[src/rtl/mem_access_pkg.sv]
// Shared types and constants for the data-memory load/store unit.
package mem_access_pkg;

   localparam int unsigned LANE_W     = 8;
   localparam int unsigned WORD_BYTES = 4;

   typedef enum logic [1:0] {
      SIZE_B   = 2'b00,
      SIZE_H   = 2'b01,
      SIZE_W   = 2'b10,
      SIZE_BAD = 2'b11
   } size_e;

   typedef enum logic [2:0] {
      StIdle,
      StLoad,
      StStore,
      StRmwRd,
      StRmwWr,
      StResp
   } state_e;

endpackage

[src/rtl/load_align.sv]
// Extracts a byte/halfword lane from a memory word and sign- or zero-extends it.
module load_align
   import mem_access_pkg::*;
(
   input  logic [31:0] word,
   input  logic [1:0]  offset,
   input  size_e       size,
   input  logic        is_unsigned,
   output logic [31:0] data
);

   logic [15:0] shifted;

   always_comb begin
      shifted = word[15:0];
      unique case (offset)
         2'd0: shifted = word[15:0];
         2'd1: shifted = word[23:8];
         2'd2: shifted = word[31:16];
         2'd3: shifted = {8'h00, word[31:24]};
         default: shifted = word[15:0];
      endcase
   end

   always_comb begin
      data = word;
      case (size)
         SIZE_B: data = is_unsigned ? {{(32-LANE_W){1'b0}}, shifted[LANE_W-1:0]}
                                    : {{(32-LANE_W){shifted[LANE_W-1]}}, shifted[LANE_W-1:0]};
         SIZE_H: data = is_unsigned ? {16'h0000, shifted}
                                    : {{16{shifted[15]}}, shifted};
         default: data = word;
      endcase
   end

endmodule

[src/rtl/mem_access_unit.sv]
// Load/store initiator: byte-addressed requests to a word-addressed memory,
// with read-modify-write for sub-word stores.
module mem_access_unit
   import mem_access_pkg::*;
#(
   parameter int unsigned DEPTH_WORDS = 256
) (
   input  logic        clock,
   input  logic        reset,
   input  logic        req_valid,
   output logic        req_ready,
   input  logic        req_write,
   input  logic [1:0]  req_size,
   input  logic        req_unsigned,
   input  logic [31:0] req_addr,
   input  logic [31:0] req_wdata,
   output logic        resp_valid,
   output logic [31:0] resp_rdata,
   output logic        resp_error,
   output logic [31:0] mem_address,
   output logic        mem_write_enable,
   output logic [31:0] mem_write_data,
   input  logic [31:0] mem_read_data
);

   localparam int unsigned OFFSET_W = $clog2(WORD_BYTES);

   state_e      state_q, state_d;
   logic        write_q, unsigned_q, err_q;
   size_e       size_q;
   logic [31:0] addr_q, wdata_q, data_q;
   logic        req_err;
   logic [31:0] aligned, merged;
   logic [OFFSET_W-1:0] offset_q;

   assign offset_q    = addr_q[OFFSET_W-1:0];
   assign mem_address = {2'b00, addr_q[31:2]};

   always_comb begin
      req_err = 1'b0;
      case (size_e'(req_size))
         SIZE_H:   req_err = req_addr[0];
         SIZE_W:   req_err = |req_addr[1:0];
         SIZE_BAD: req_err = 1'b1;
         default:  req_err = 1'b0;
      endcase
      if ({2'b00, req_addr[31:2]} >= DEPTH_WORDS) req_err = 1'b1;
   end

   always_comb begin
      state_d = state_q;
      unique case (state_q)
         StIdle: begin
            if (req_valid) begin
               if (req_err)                           state_d = StResp;
               else if (!req_write)                   state_d = StLoad;
               else if (size_e'(req_size) == SIZE_W)  state_d = StStore;
               else                                   state_d = StRmwRd;
            end
         end
         StLoad:  state_d = StResp;
         StStore: state_d = StResp;
         StRmwRd: state_d = StRmwWr;
         StRmwWr: state_d = StResp;
         StResp:  state_d = StIdle;
         default: state_d = StIdle;
      endcase
   end

   // Only the addressed lane(s) of the previously read word are replaced.
   always_comb begin
      merged = data_q;
      case (size_q)
         SIZE_B:  merged[{offset_q, 3'b000} +: 8]   = wdata_q[7:0];
         SIZE_H:  merged[{offset_q[1], 4'b0000} +: 16] = wdata_q[15:0];
         default: merged = wdata_q;
      endcase
   end

   load_align u_load_align (
      .word        (data_q),
      .offset      (offset_q),
      .size        (size_q),
      .is_unsigned (unsigned_q),
      .data        (aligned)
   );

   always_comb begin
      req_ready        = (state_q == StIdle);
      resp_valid       = (state_q == StResp);
      resp_error       = resp_valid && err_q;
      resp_rdata       = (resp_valid && !write_q && !err_q) ? aligned : 32'h0;
      mem_write_enable = (state_q == StStore) || (state_q == StRmwWr);
      mem_write_data   = 32'h0;
      if (state_q == StStore)      mem_write_data = wdata_q;
      else if (state_q == StRmwWr) mem_write_data = merged;
   end

   always_ff @(posedge clock or posedge reset) begin
      if (reset) begin
         state_q    <= StIdle;
         write_q    <= 1'b0;
         unsigned_q <= 1'b0;
         err_q      <= 1'b0;
         size_q     <= SIZE_B;
         addr_q     <= 32'h0;
         wdata_q    <= 32'h0;
         data_q     <= 32'h0;
      end else begin
         state_q <= state_d;
         if (state_q == StIdle && req_valid) begin
            write_q    <= req_write;
            unsigned_q <= req_unsigned;
            err_q      <= req_err;
            size_q     <= size_e'(req_size);
            addr_q     <= req_addr;
            wdata_q    <= req_wdata;
         end
         if (state_q == StLoad || state_q == StRmwRd) data_q <= mem_read_data;
      end
   end

endmodule

[config.mk]
export PLATFORM = ihp-sg13g2
export DESIGN_NAME = mem_access_unit
export DESIGN_NICKNAME = d
export VERILOG_FILES = /design/src/rtl/mem_access_pkg.sv /design/src/rtl/load_align.sv /design/src/rtl/mem_access_unit.sv
export SDC_FILE = /design/constraint.sdc
export NUM_CORES = 1
export LEC_CHECK = 0
export BUFFER_PORTS_ARGS = -buffer_cell sg13g2_buf_2
export CORE_UTILIZATION = 47
export CTS_BUF_LIST = sg13g2_buf_8
export DETAILED_ROUTE_END_ITERATION = 12
export HOLD_SLACK_MARGIN = 0.05
export PLACE_DENSITY_LB_ADDON = 0.2
export SETUP_SLACK_MARGIN = 0.3
export SLEW_MARGIN = 20
export SYNTH_ARGS = -nofsm -noshare
export SYNTH_HDL_FRONTEND = slang
export SYNTH_HIERARCHICAL = 1
export SYNTH_SLANG_ARGS = --single-unit
[constraint.sdc]
create_clock -name clock -period 3.15 [get_ports clock]
set_clock_uncertainty 0.2 [all_clocks]
set_input_delay 0.63 -clock clock [delete_from_list [all_inputs] [get_ports clock]]
set_output_delay 0.63 -clock clock [all_outputs]
set_load 0.1 [all_outputs]
==> impl_metrics.csv, run 1 <==
group,metric,value,unit
timing,fanout_violations,1,
status,violations,"max-fanout violations",
routing,drc,0,
floorplanning,initial_core_util,48.6,%
grt,grt_pass1_wl,39100,um
yosys,ys_types,32,
power,power.density,620,nW/um^2
routing,drt-initial-drc-count,388,
critical_path,worstPathArrival,1780,ps
timing,hold_violations,0,
yosys,synthFlopType,"dfrbpq_1",
clock_tree,cts_sinks,104,
hold_path,min_path_type,"reg -> reg",
clock_tree,cts.clk_slew.worst_paths,30,ps
grt,antenna_found_initial,0,
routing,wl,26600,um
timing,rsz0062_at_grt,"false",
cells_and_area,drive_gt1_share,27.7,%
clock_tree,clk_latency,230,ps
clock_tree,htree_levels,4,
timing,finalSetupViolCount,0,
floorplanning,die_w,187,um
routing,wl_metal4,903,um
clock_tree,postCtsSetupBuffers,0,
yosys,netlist_area,10900,um^2
grt,grt_pass1_vias,5369,
clock_tree,clockBufferDepth,2,
timing,drv_slew,0,
floorplanning,tap_cells,0,
floorplanning,coreArea,22400,um^2
critical_path,crit_path_end_kind,"primary output",
clock_tree,cts_tree,"done",
routing,wire_per_inst,32.4,um
timing,relSlewSlack,77.4,%
yosys,syn_inst,609,
hold_path,worstHoldPathCells,1,
run,maxCapViolations,0,
yosys,ys_seq_area_share,46.9,%
routing,drt-metal2-wl,13700,um
timing,max_freq,0.383,GHz
timing,fin_crit_sh,82.9,%
routing,postRouteAntennaNets,0,
placed_design,hpwl,22200,um
cells_and_area,final_cell_count_no_fill,822,
floorplanning,die-height,187,um
yosys,yosys.area.top_type,"dfrbpq_1",
hold_path,worstHoldStart,"addr_q[19]",
timing,post-route-min-period,2610,ps
critical_path,worstRegToRegCells,6,
yosys,synth_warnings,4,
yosys,synth_area_leaders,"dfrbpq_1 47%, mux2_1 19%, o21ai_1 4.8%",
timing,tightest_slew,567,ps
hold_path,hold_path_end,"addr_q[19]",
critical_path,crit_path_start_kind,"flip-flop",
clock_tree,postCtsHoldBufs,0,
grt,grt_overflow_total,0,
yosys,yosys_register_bits,104,
placed_design,finalWeightedCongestion,0.596,
routing,viasPerCell,6.20,
cells_and_area,area_growth,17.9,%
cells_and_area,antenna_cells,0,
placed_design,dp.cells,797,
yosys,synth_top_area_share,46.9,%
cells_and_area,num-fill-cells,1217,
floorplanning,io_pins,203,
status,status,"complete, but fails checks",
critical_path,crit_type,"reg -> out",
grt,track_usage,10.0,%
clock_tree,cts_root_buf,"buf_8",
routing,drt_pass1_iterations,4,
cells_and_area,nets,919,
power,p_leak,0.677,uW
critical_path,path_max_fanout,8,
floorplanning,die_area,35000,um^2
floorplanning,rows,39,
timing,finalSetupTns,0,ps
routing,num_vias,5094,
critical_path,timing.rr.end,"wdata_q[18]",
grt,grt_start_max_net_pins,17,
placed_design,io_buffers,200,
critical_path,worstPathRequired,2320,ps
critical_path,r2r_start,"state_q[2]",
clock_tree,cts_resized,0,
clock_tree,cts-buffers-inserted,17,
routing,wl_metal3,12000,um
critical_path,rrSetupSlack,1290,ps
yosys,syn_area_per_cell,17.8,um^2
power,ir_worst_vdd,9.69,mV
[flip-flops by register name (all words and copies together) (netlist names)]
register / cells
size_q: 2
unsigned_q: 1
state_q: 3
addr_q: 32
write_q: 1
err_q: 1
data_q: 32
wdata_q: 32
[how the worst max path moves through the flow]
stage,startpoint,endpoint,slack (ps),depth (start not counted)
after detailed placement,addr_q[0],resp_rdata[6],820,8
after CTS,addr_q[0],resp_rdata[6],560,8
final,addr_q[0],resp_rdata[7],540,8
after global routing,addr_q[0],resp_rdata[15],390,7
after floorplan,reset,addr_q[0],320,1
after global placement,addr_q[1],resp_rdata[14],890,9
[cells in the final DEF (no fill, tap or decap)]
cell type and instances:
nor2b_2 1, tielo 2, nor4_2 2, nand2b_1 20
or2_1 1, buf_1 64, dfrbpq_1 104, a21o_1 20
a22oi_1 40, nor3_1 4, nand2_1 29, xor2_1 1
and3_1 1, nor2b_1 3, and2_1 43, mux2_1 111
a221oi_1 1, nor3_2 3, o21ai_1 58, buf_2 200
nor2_1 9, nand2b_2 1, and4_1 2, nand4_1 1
nand3b_1 10, nor4_1 5, a21oi_1 13, nand3_1 9
buf_8 17, a21oi_2 4, inv_1 43
[metrics by stage]
step / util, % / hold slack [ps] / cell area (um^2) / setup slack, ps / power [uW]
6_report: 57.3 / 117 / 12800 / 539 / 7940
5_1_grt: 57.3 / 130 / 12800 / 386 / 8300
4_1_cts: 57.3 / 120 / 12800 / 560 / 7970
3_5_place_dp: 55.3 / 109 / 12400 / 819 / 7240
3_3_place_gp: 55.3 / 97.3 / 12400 / 892 / 7170
2_1_floorplan: - / 81.6 / 10900 / 324 / 6430
[critical path, stage by stage, from the launching register on]
cell      delay [ps]
dfrbpq_1         240
buf_1            180
buf_1            130
buf_1            140
o21ai_1          340
nand2_1          120
o21ai_1           80
and2_1           120
buf_2            210
[logic make-up after synthesis]
kind of cell | Yosys count | synth area share (%)
xor+xnor | 1 | 0.134
buf+inv | 112 | 9.00
compound gates | 136 | 12.9
other cells | 1 | 0.0668
mux | 111 | 18.5
flops | 104 | 46.9
simple gates | 144 | 12.5
[final cells by class]
cell class	count	area [um^2]	share of cell area (%)
flip-flops and latches	104	5090	39.8
tie cells	2	14.5	0.113
inverters	35	191	1.49
clock inverters	8	43.5	0.340
multi-input cells	392	4790	37.4
repair buffers	264	2280	17.8
clock buffers	17	401	3.13
[synth_stat cells, types with 10 or more instances]
library cell  count
inv_1            35
a21o_1           20
a21oi_1          13
nand2b_1         20
dfrbpq_1        104
buf_4            12
a22oi_1          40
nand3b_1         10
buf_1            51
mux2_1          111
o21ai_1          58
nand2_1          29
and2_1           43
[per-layer routing]
layer   vias to the layer above  GRT usage (%)  share of wire (%)
Metal3                      150           15.8                 45
Metal2                     2356           24.9                 52
Metal5                        -              0                  0
Metal1                     2588              -                  -
Metal4                        0          0.321                3.4
[report_power, final]
group          internal, uW  switching (uW)
Sequential             2690             421
Clock                   401             313
Combinational          1290            2820
Total                  4390            3550
Power figures use the tool's default switching activity.
==> run 2, diff against run 1 <==
Clock period 3.15 ns to 2.22 ns, I/O delays scaled along.
==> run 2 against run 1 <==
Compared with the run above:
- global-route usage grew 0.65 points
- register-to-register slack worse by 690 ps
- highest routed layer unchanged
- hold slack got worse by 5.8 ps
- via count rose by 7.2%
- the run still ends with max-fanout violations unresolved
==> impl_metrics.csv, run 2 (same netlist as run 1, synthesis figures left out) <==
group,metric,value,unit
status,status,"complete, but fails checks",
status,violations,"max-fanout violations",
power,ir_worst_vdd,27.7,mV
routing,drc,0,
clock_tree,cts_root_buf,"buf_8",
grt,grt_start_max_net_pins,17,
timing,fanout_violations,1,
floorplanning,rows,39,
placed_design,io_buffers,200,
hold_path,min_path_type,"reg -> reg",
critical_path,crit_chain,"buf_8, mux2_1, a22oi_1, a21oi_2, buf_8, a21o_1, and2_2, buf_16",
timing,hold_violations,0,
cells_and_area,final_common_cell,"buf_2",
grt,antenna_found_initial,0,
cells_and_area,multi_input_area,4860,um^2
timing,post-route-min-period,2020,ps
timing,fin_crit_sh,91.2,%
timing,relSlewSlack,83.8,%
critical_path,crit_path_end_kind,"primary output",
routing,drt-initial-drc-count,334,
clock_tree,cts_sinks,104,
critical_path,max_stage_delay,220,ps
cells_and_area,final_cell_count_no_fill,862,
critical_path,worstPathRequired,1580,ps
critical_path,slowest_stage,"dfrbpq_2",
timing,finalSetupViolCount,0,
power,p_leak,0.617,uW
floorplanning,io_pins,203,
cells_and_area,seq_area,5110,um^2
cells_and_area,num-fill-cells,1017,
floorplanning,die_w,187,um
grt,track_usage,10.7,%
timing,tightest_slew,407,ps
critical_path,cpMostUsedCell,"buf_8",
floorplanning,die_area,35000,um^2
floorplanning,coreArea,22400,um^2
routing,drt_pass1_iterations,4,
timing,finalSetupTns,0,ps
grt,grt_pass1_wl,41600,um
critical_path,crit_type,"reg -> out",
cells_and_area,most-common-layout-cells,"154 x buf_2, 111 x mux2_1, 97 x dfrbpq_1",
clock_tree,htree_levels,4,
placed_design,dp.cells,806,
cells_and_area,drive_gt1_share,35.6,%
cells_and_area,reg_top3,"addr_q: 32 flops, data_q: 32 flops, wdata_q: 32 flops",
routing,wire_per_inst,33.2,um
clock_tree,postCtsHoldBufs,0,
timing,rsz0062_at_grt,"true",
cells_and_area,utilization,67.7,%
timing,drv_slew,0,
routing,postRouteAntennaNets,0,
placed_design,finalWeightedCongestion,0.604,
cells_and_area,antenna_cells,0,
clock_tree,clockBufferDepth,2,
floorplanning,tap_cells,0,
cells_and_area,area_growth,39.2,%
floorplanning,initial_core_util,48.6,%
routing,wl,28600,um
power,power.total,12800,uW
routing,viasPerCell,6.34,
routing,num_vias,5462,
placed_design,hpwl,22700,um
cells_and_area,nets,959,
critical_path,worstRegToRegCells,5,
timing,hold_ws,111,ps
run,maxCapViolations,0,
clock_tree,cts.clk_slew.worst_paths,30,ps
clock_tree,clk_latency,230,ps
critical_path,path_depth,8,
critical_path,crit_path_start_kind,"flip-flop",
timing,max_freq,0.494,GHz
critical_path,cp_top_family,"compound AO/OA/AOI/OAI gates",
grt,grt_overflow_total,0,
clock_tree,cts-buffers-inserted,17,
hold_path,worstHoldPathCells,2,
power,power.density,844,nW/um^2
critical_path,path_buf_inv,3,
floorplanning,die-height,187,um
critical_path,worstPathArrival,1380,ps
grt,grt_pass1_vias,5611,
clock_tree,cts_tree,"done",
critical_path,path_max_fanout,6,
==> run 2: cell types whose count changed in the layout (fill, tap and decap cells not counted), sizes merged <==
cell	previous run	this run
buf	281	321
==> run 2: layout make-up <==
cell class | count | share of cell area [%]
clock buffers | 17 | 2.65
inverters | 35 | 1.28
tie cells | 2 | 0.0959
repair buffers | 304 | 29.8
clock inverters | 8 | 0.288
multi-input cells | 392 | 32.1
flip-flops and latches | 104 | 33.8
==> run 2: report_power, final <==
part / switching, uW / internal (uW) / total, uW
Clock: 462 / 569 / 1030
Combinational: 4290 / 3000 / 7290
Sequential: 610 / 3830 / 4440
==> run 2: final timing paths <==
| check | slack (ps) | to | start |
|---|---|---|---|
| worst max-delay path | 200 | resp_rdata[21] | addr_q[1] |
| worst min-delay path | 110 | err_q | err_q |
| worst max register to register | 600 | data_q[2] | state_q[0] |
| worst min register to register | 110 | err_q | err_q |
| max in group asynchronous | 950 | data_q[2] | reset |
| min in group asynchronous | 350 | addr_q[22] | reset |
==> run 2: worst min-delay path, cell delays in order, from the launching register on <==
cell and delay [ps]:
dfrbpq_1 200, nand2_1 40, o21ai_1 40
==> run 2: stage by stage <==
step                      cell area (um^2)  worst slack [ps]
after global routing                 15100               119
after CTS                            14800               179
after global placement               13600               269
final                                15100               195
after floorplan                      11000              41.0
after detailed placement             13600               191
==> run 2: per-layer routing <==
| metal | up-vias | GRT usage [%] | routed length [um] |
|---|---|---|---|
| Metal1 | 2676 | - | - |
| Metal2 | 2561 | 26.3 | 14400 |
| Metal3 | 225 | 16.9 | 12800 |
| Metal4 | 0 | 0.488 | 1360 |
| Metal5 | - | 0 | 0 |
==> run 2: timing repair <==
| item | CTS | global route |
|---|---|---|
| setup buffers | 24 | 7 |
| pin swaps | 21 | 15 |
| gates resized for setup | 105 | 33 |
| setup endpoints to repair | 64 | 64 |
==> run 3, diff against run 2 <==
Settings changed: ABC_AREA from default to 1.
==> run 3 against run 2 <==
Compared with the run above:
- the flow still finishes with violations (max-fanout violations)
- die area is 3.1% higher
- worst setup slack worse by 89 ps
- critical path depth is 4 higher
- maximum frequency is 4.2% lower
- critical path type unchanged
- largest power group unchanged
==> impl_metrics.csv, run 3 <==
group,metric,value,unit
floorplanning,die-height,190,um
grt,track_usage,10.9,%
yosys,syn_area_per_cell,14.2,um^2
yosys,syn_inst,797,
critical_path,worstPathArrival,1470,ps
clock_tree,htree_levels,4,
clock_tree,clockBufferDepth,2,
timing,tightest_slew,386,ps
clock_tree,cts_root_buf,"buf_8",
cells_and_area,reg_top3,"addr_q: 32 flops, data_q: 32 flops, wdata_q: 32 flops",
placed_design,finalWeightedCongestion,0.584,
timing,fin_ws,106,ps
power,power.total,12700,uW
cells_and_area,fin_area,17000,um^2
power,power.density,746,nW/um^2
yosys,synthFlopType,"dfrbpq_1",
floorplanning,die_w,190,um
placed_design,post-place-ws,235,ps
placed_design,hpwl,23200,um
cells_and_area,multi_input_area,5120,um^2
critical_path,crit_path_start_kind,"flip-flop",
floorplanning,initial_core_util,48.3,%
timing,fin_crit_sh,95.2,%
timing,fanout_violations,1,
cells_and_area,utilization,72.8,%
routing,wl_metal3,12900,um
timing,relSlewSlack,84.6,%
critical_path,worstPathRequired,1580,ps
cells_and_area,final_common_cell,"buf_2",
cells_and_area,num-fill-cells,1021,
clock_tree,cts-buffers-inserted,17,
yosys,yosys_register_bits,104,
grt,grt_start_max_net_pins,17,
clock_tree,postCtsHoldBufs,0,
clock_tree,cts_tree,"done",
yosys,yosys.area.top_type,"dfrbpq_1",
critical_path,rrSetupSlack,600,ps
status,status,"complete, but fails checks",
clock_tree,clk_latency,230,ps
run,maxCapViolations,0,
critical_path,crit_path_end_kind,"primary output",
routing,postRouteAntennaNets,0,
grt,grt_pass1_wl,44100,um
yosys,netlist_area,11300,um^2
floorplanning,rows,40,
grt,grt_overflow_total,0,
critical_path,crit_type,"reg -> out",
timing,finalSetupViolCount,0,
cells_and_area,drive_gt1_share,34.4,%
cells_and_area,seq_area,5110,um^2
yosys,ys_seq_area_share,45.2,%
timing,drv_slew,0,
routing,wl_metal4,1860,um
hold_path,worstHoldPathCells,2,
clock_tree,cts_sinks,104,
routing,viasPerCell,5.66,
grt,grt_pass1_vias,6215,
critical_path,worstRegToRegCells,9,
yosys,synth_area_leaders,"dfrbpq_1 45%, nand2_1 11%, o21ai_1 11%",
yosys,synth_warnings,4,
power,ir_worst_vdd,15.6,mV
yosys,yosys.cell_count.top_type,"nand2_1",
power,p_leak,0.586,uW
critical_path,timing.rr.end,"data_q[28]",
floorplanning,io_pins,203,
cells_and_area,area_growth,50.9,%
grt,antenna_found_initial,0,
placed_design,io_buffers,200,
critical_path,r2r_start,"state_q[0]",
cells_and_area,nets,1222,
routing,drt-initial-drc-count,398,
yosys,ys_types,28,
routing,drt_pass1_iterations,5,
timing,rsz0062_at_grt,"true",
critical_path,path_max_fanout,6,
clock_tree,cts.clk_slew.worst_paths,30,ps
routing,drt-metal2-wl,15800,um
routing,wire_per_inst,27.0,um
timing,hold_violations,0,
routing,num_vias,6410,
status,violations,"max-fanout violations",
placed_design,place_area,14600,um^2
hold_path,hold_path_end,"wdata_q[28]",
floorplanning,coreArea,23400,um^2
floorplanning,die_area,36100,um^2
yosys,synth_top_area_share,45.2,%
cells_and_area,antenna_cells,0,
floorplanning,tap_cells,0,
routing,drc,0,
cells_and_area,most-common-layout-cells,"157 x buf_2, 151 x nand2_1, 135 x o21ai_1",
timing,max_freq,0.473,GHz
timing,post-route-min-period,2110,ps
hold_path,min_path_type,"reg -> reg",
routing,wl,30600,um
yosys,netlist_top_cells_count,"178 x nand2_1, 135 x o21ai_1, 104 x dfrbpq_1, 89 x inv_1, 47 x mux2_1",
hold_path,worstHoldStart,"wdata_q[28]",
-- run 3: changes by cell type after synthesis, moves of 20 or more --
cell      previous run  this run
nand2_1             29       178
o21ai_1             58       135
mux2_1             111        47
inv_1               35        89
and2_1              43         1
nor2b_1              3        39
nand3_1              9        40
nor2_1               9        33
nand2b_1            20         0
-- run 3: cell families after synthesis --
logic type	Yosys count	synth area share, %
and+or+nand+nor	304	21.3
muxes	47	7.56
DFF	104	45.2
AOI/OAI and AO/OA	168	14.0
other	1	0.0643
buffers and inverters	173	11.9
-- run 3: cell type report --
cell class / instances / share of cell area, %
clock buffers: 17 / 2.36
clock inverters: 15 / 0.480
inverters: 98 / 3.71
multi-input cells: 519 / 30.1
flip-flops and latches: 104 / 30.0
tie cells: 2 / 0.0853
repair buffers: 377 / 33.3
-- run 3: layer usage --
metal,global-route usage (%),share of wire [%]
Metal2,27.7,52
Metal4,0.420,6.1
Metal3,16.6,42
Metal5,0,0.039
-- run 3: worst max-delay path by stage --
| stage | endpoint | from |
|---|---|---|
| floorplan | resp_rdata[10] | state_q[0] |
| global placement | mem_write_data[10] | addr_q[1] |
| detailed placement | resp_rdata[24] | size_q[1] |
| CTS | mem_write_data[9] | size_q[1] |
| global route | resp_rdata[10] | addr_q[0] |
| finish | resp_rdata[10] | addr_q[0] |
-- run 3: power breakdown --
| group | switching, uW | internal [uW] |
|---|---|---|
| Sequential | 500 | 3810 |
| Clock | 477 | 579 |
| Combinational | 4220 | 3120 |
| Total | 5190 | 7500 |
-- run 3: worst max-delay path, cell delays in order (launching register included) --
cell and delay (ps):
dfrbpq_2 240, inv_4 60, nand2_2 80, nor2b_2 70, nor2_2 40, nand2_2 30
nand3_1 120, buf_8 130, buf_8 80, buf_8 70, nand2_1 40, nor2b_2 140
buf_16 110
-- run 3: per-stage QoR --
step / TNS, ps / cells / hold slack, ps
3_3_place_gp: 0 / 1014 / 94.0
2_1_floorplan: -4780 / 798 / 79.7
3_5_place_dp: 0 / 1014 / 101
4_1_cts: 0 / 1100 / 113
5_1_grt: 0 / 1132 / 120
6_report: 0 / 1132 / 110
-- run 3: timing repair --
item / in CTS / in global routing
setup endpoints to repair: 64 / 65
setup buffers: 54 / 32
pin swaps: 30 / 36
gates cloned: 0 / 0
gates resized for setup: 147 / 63
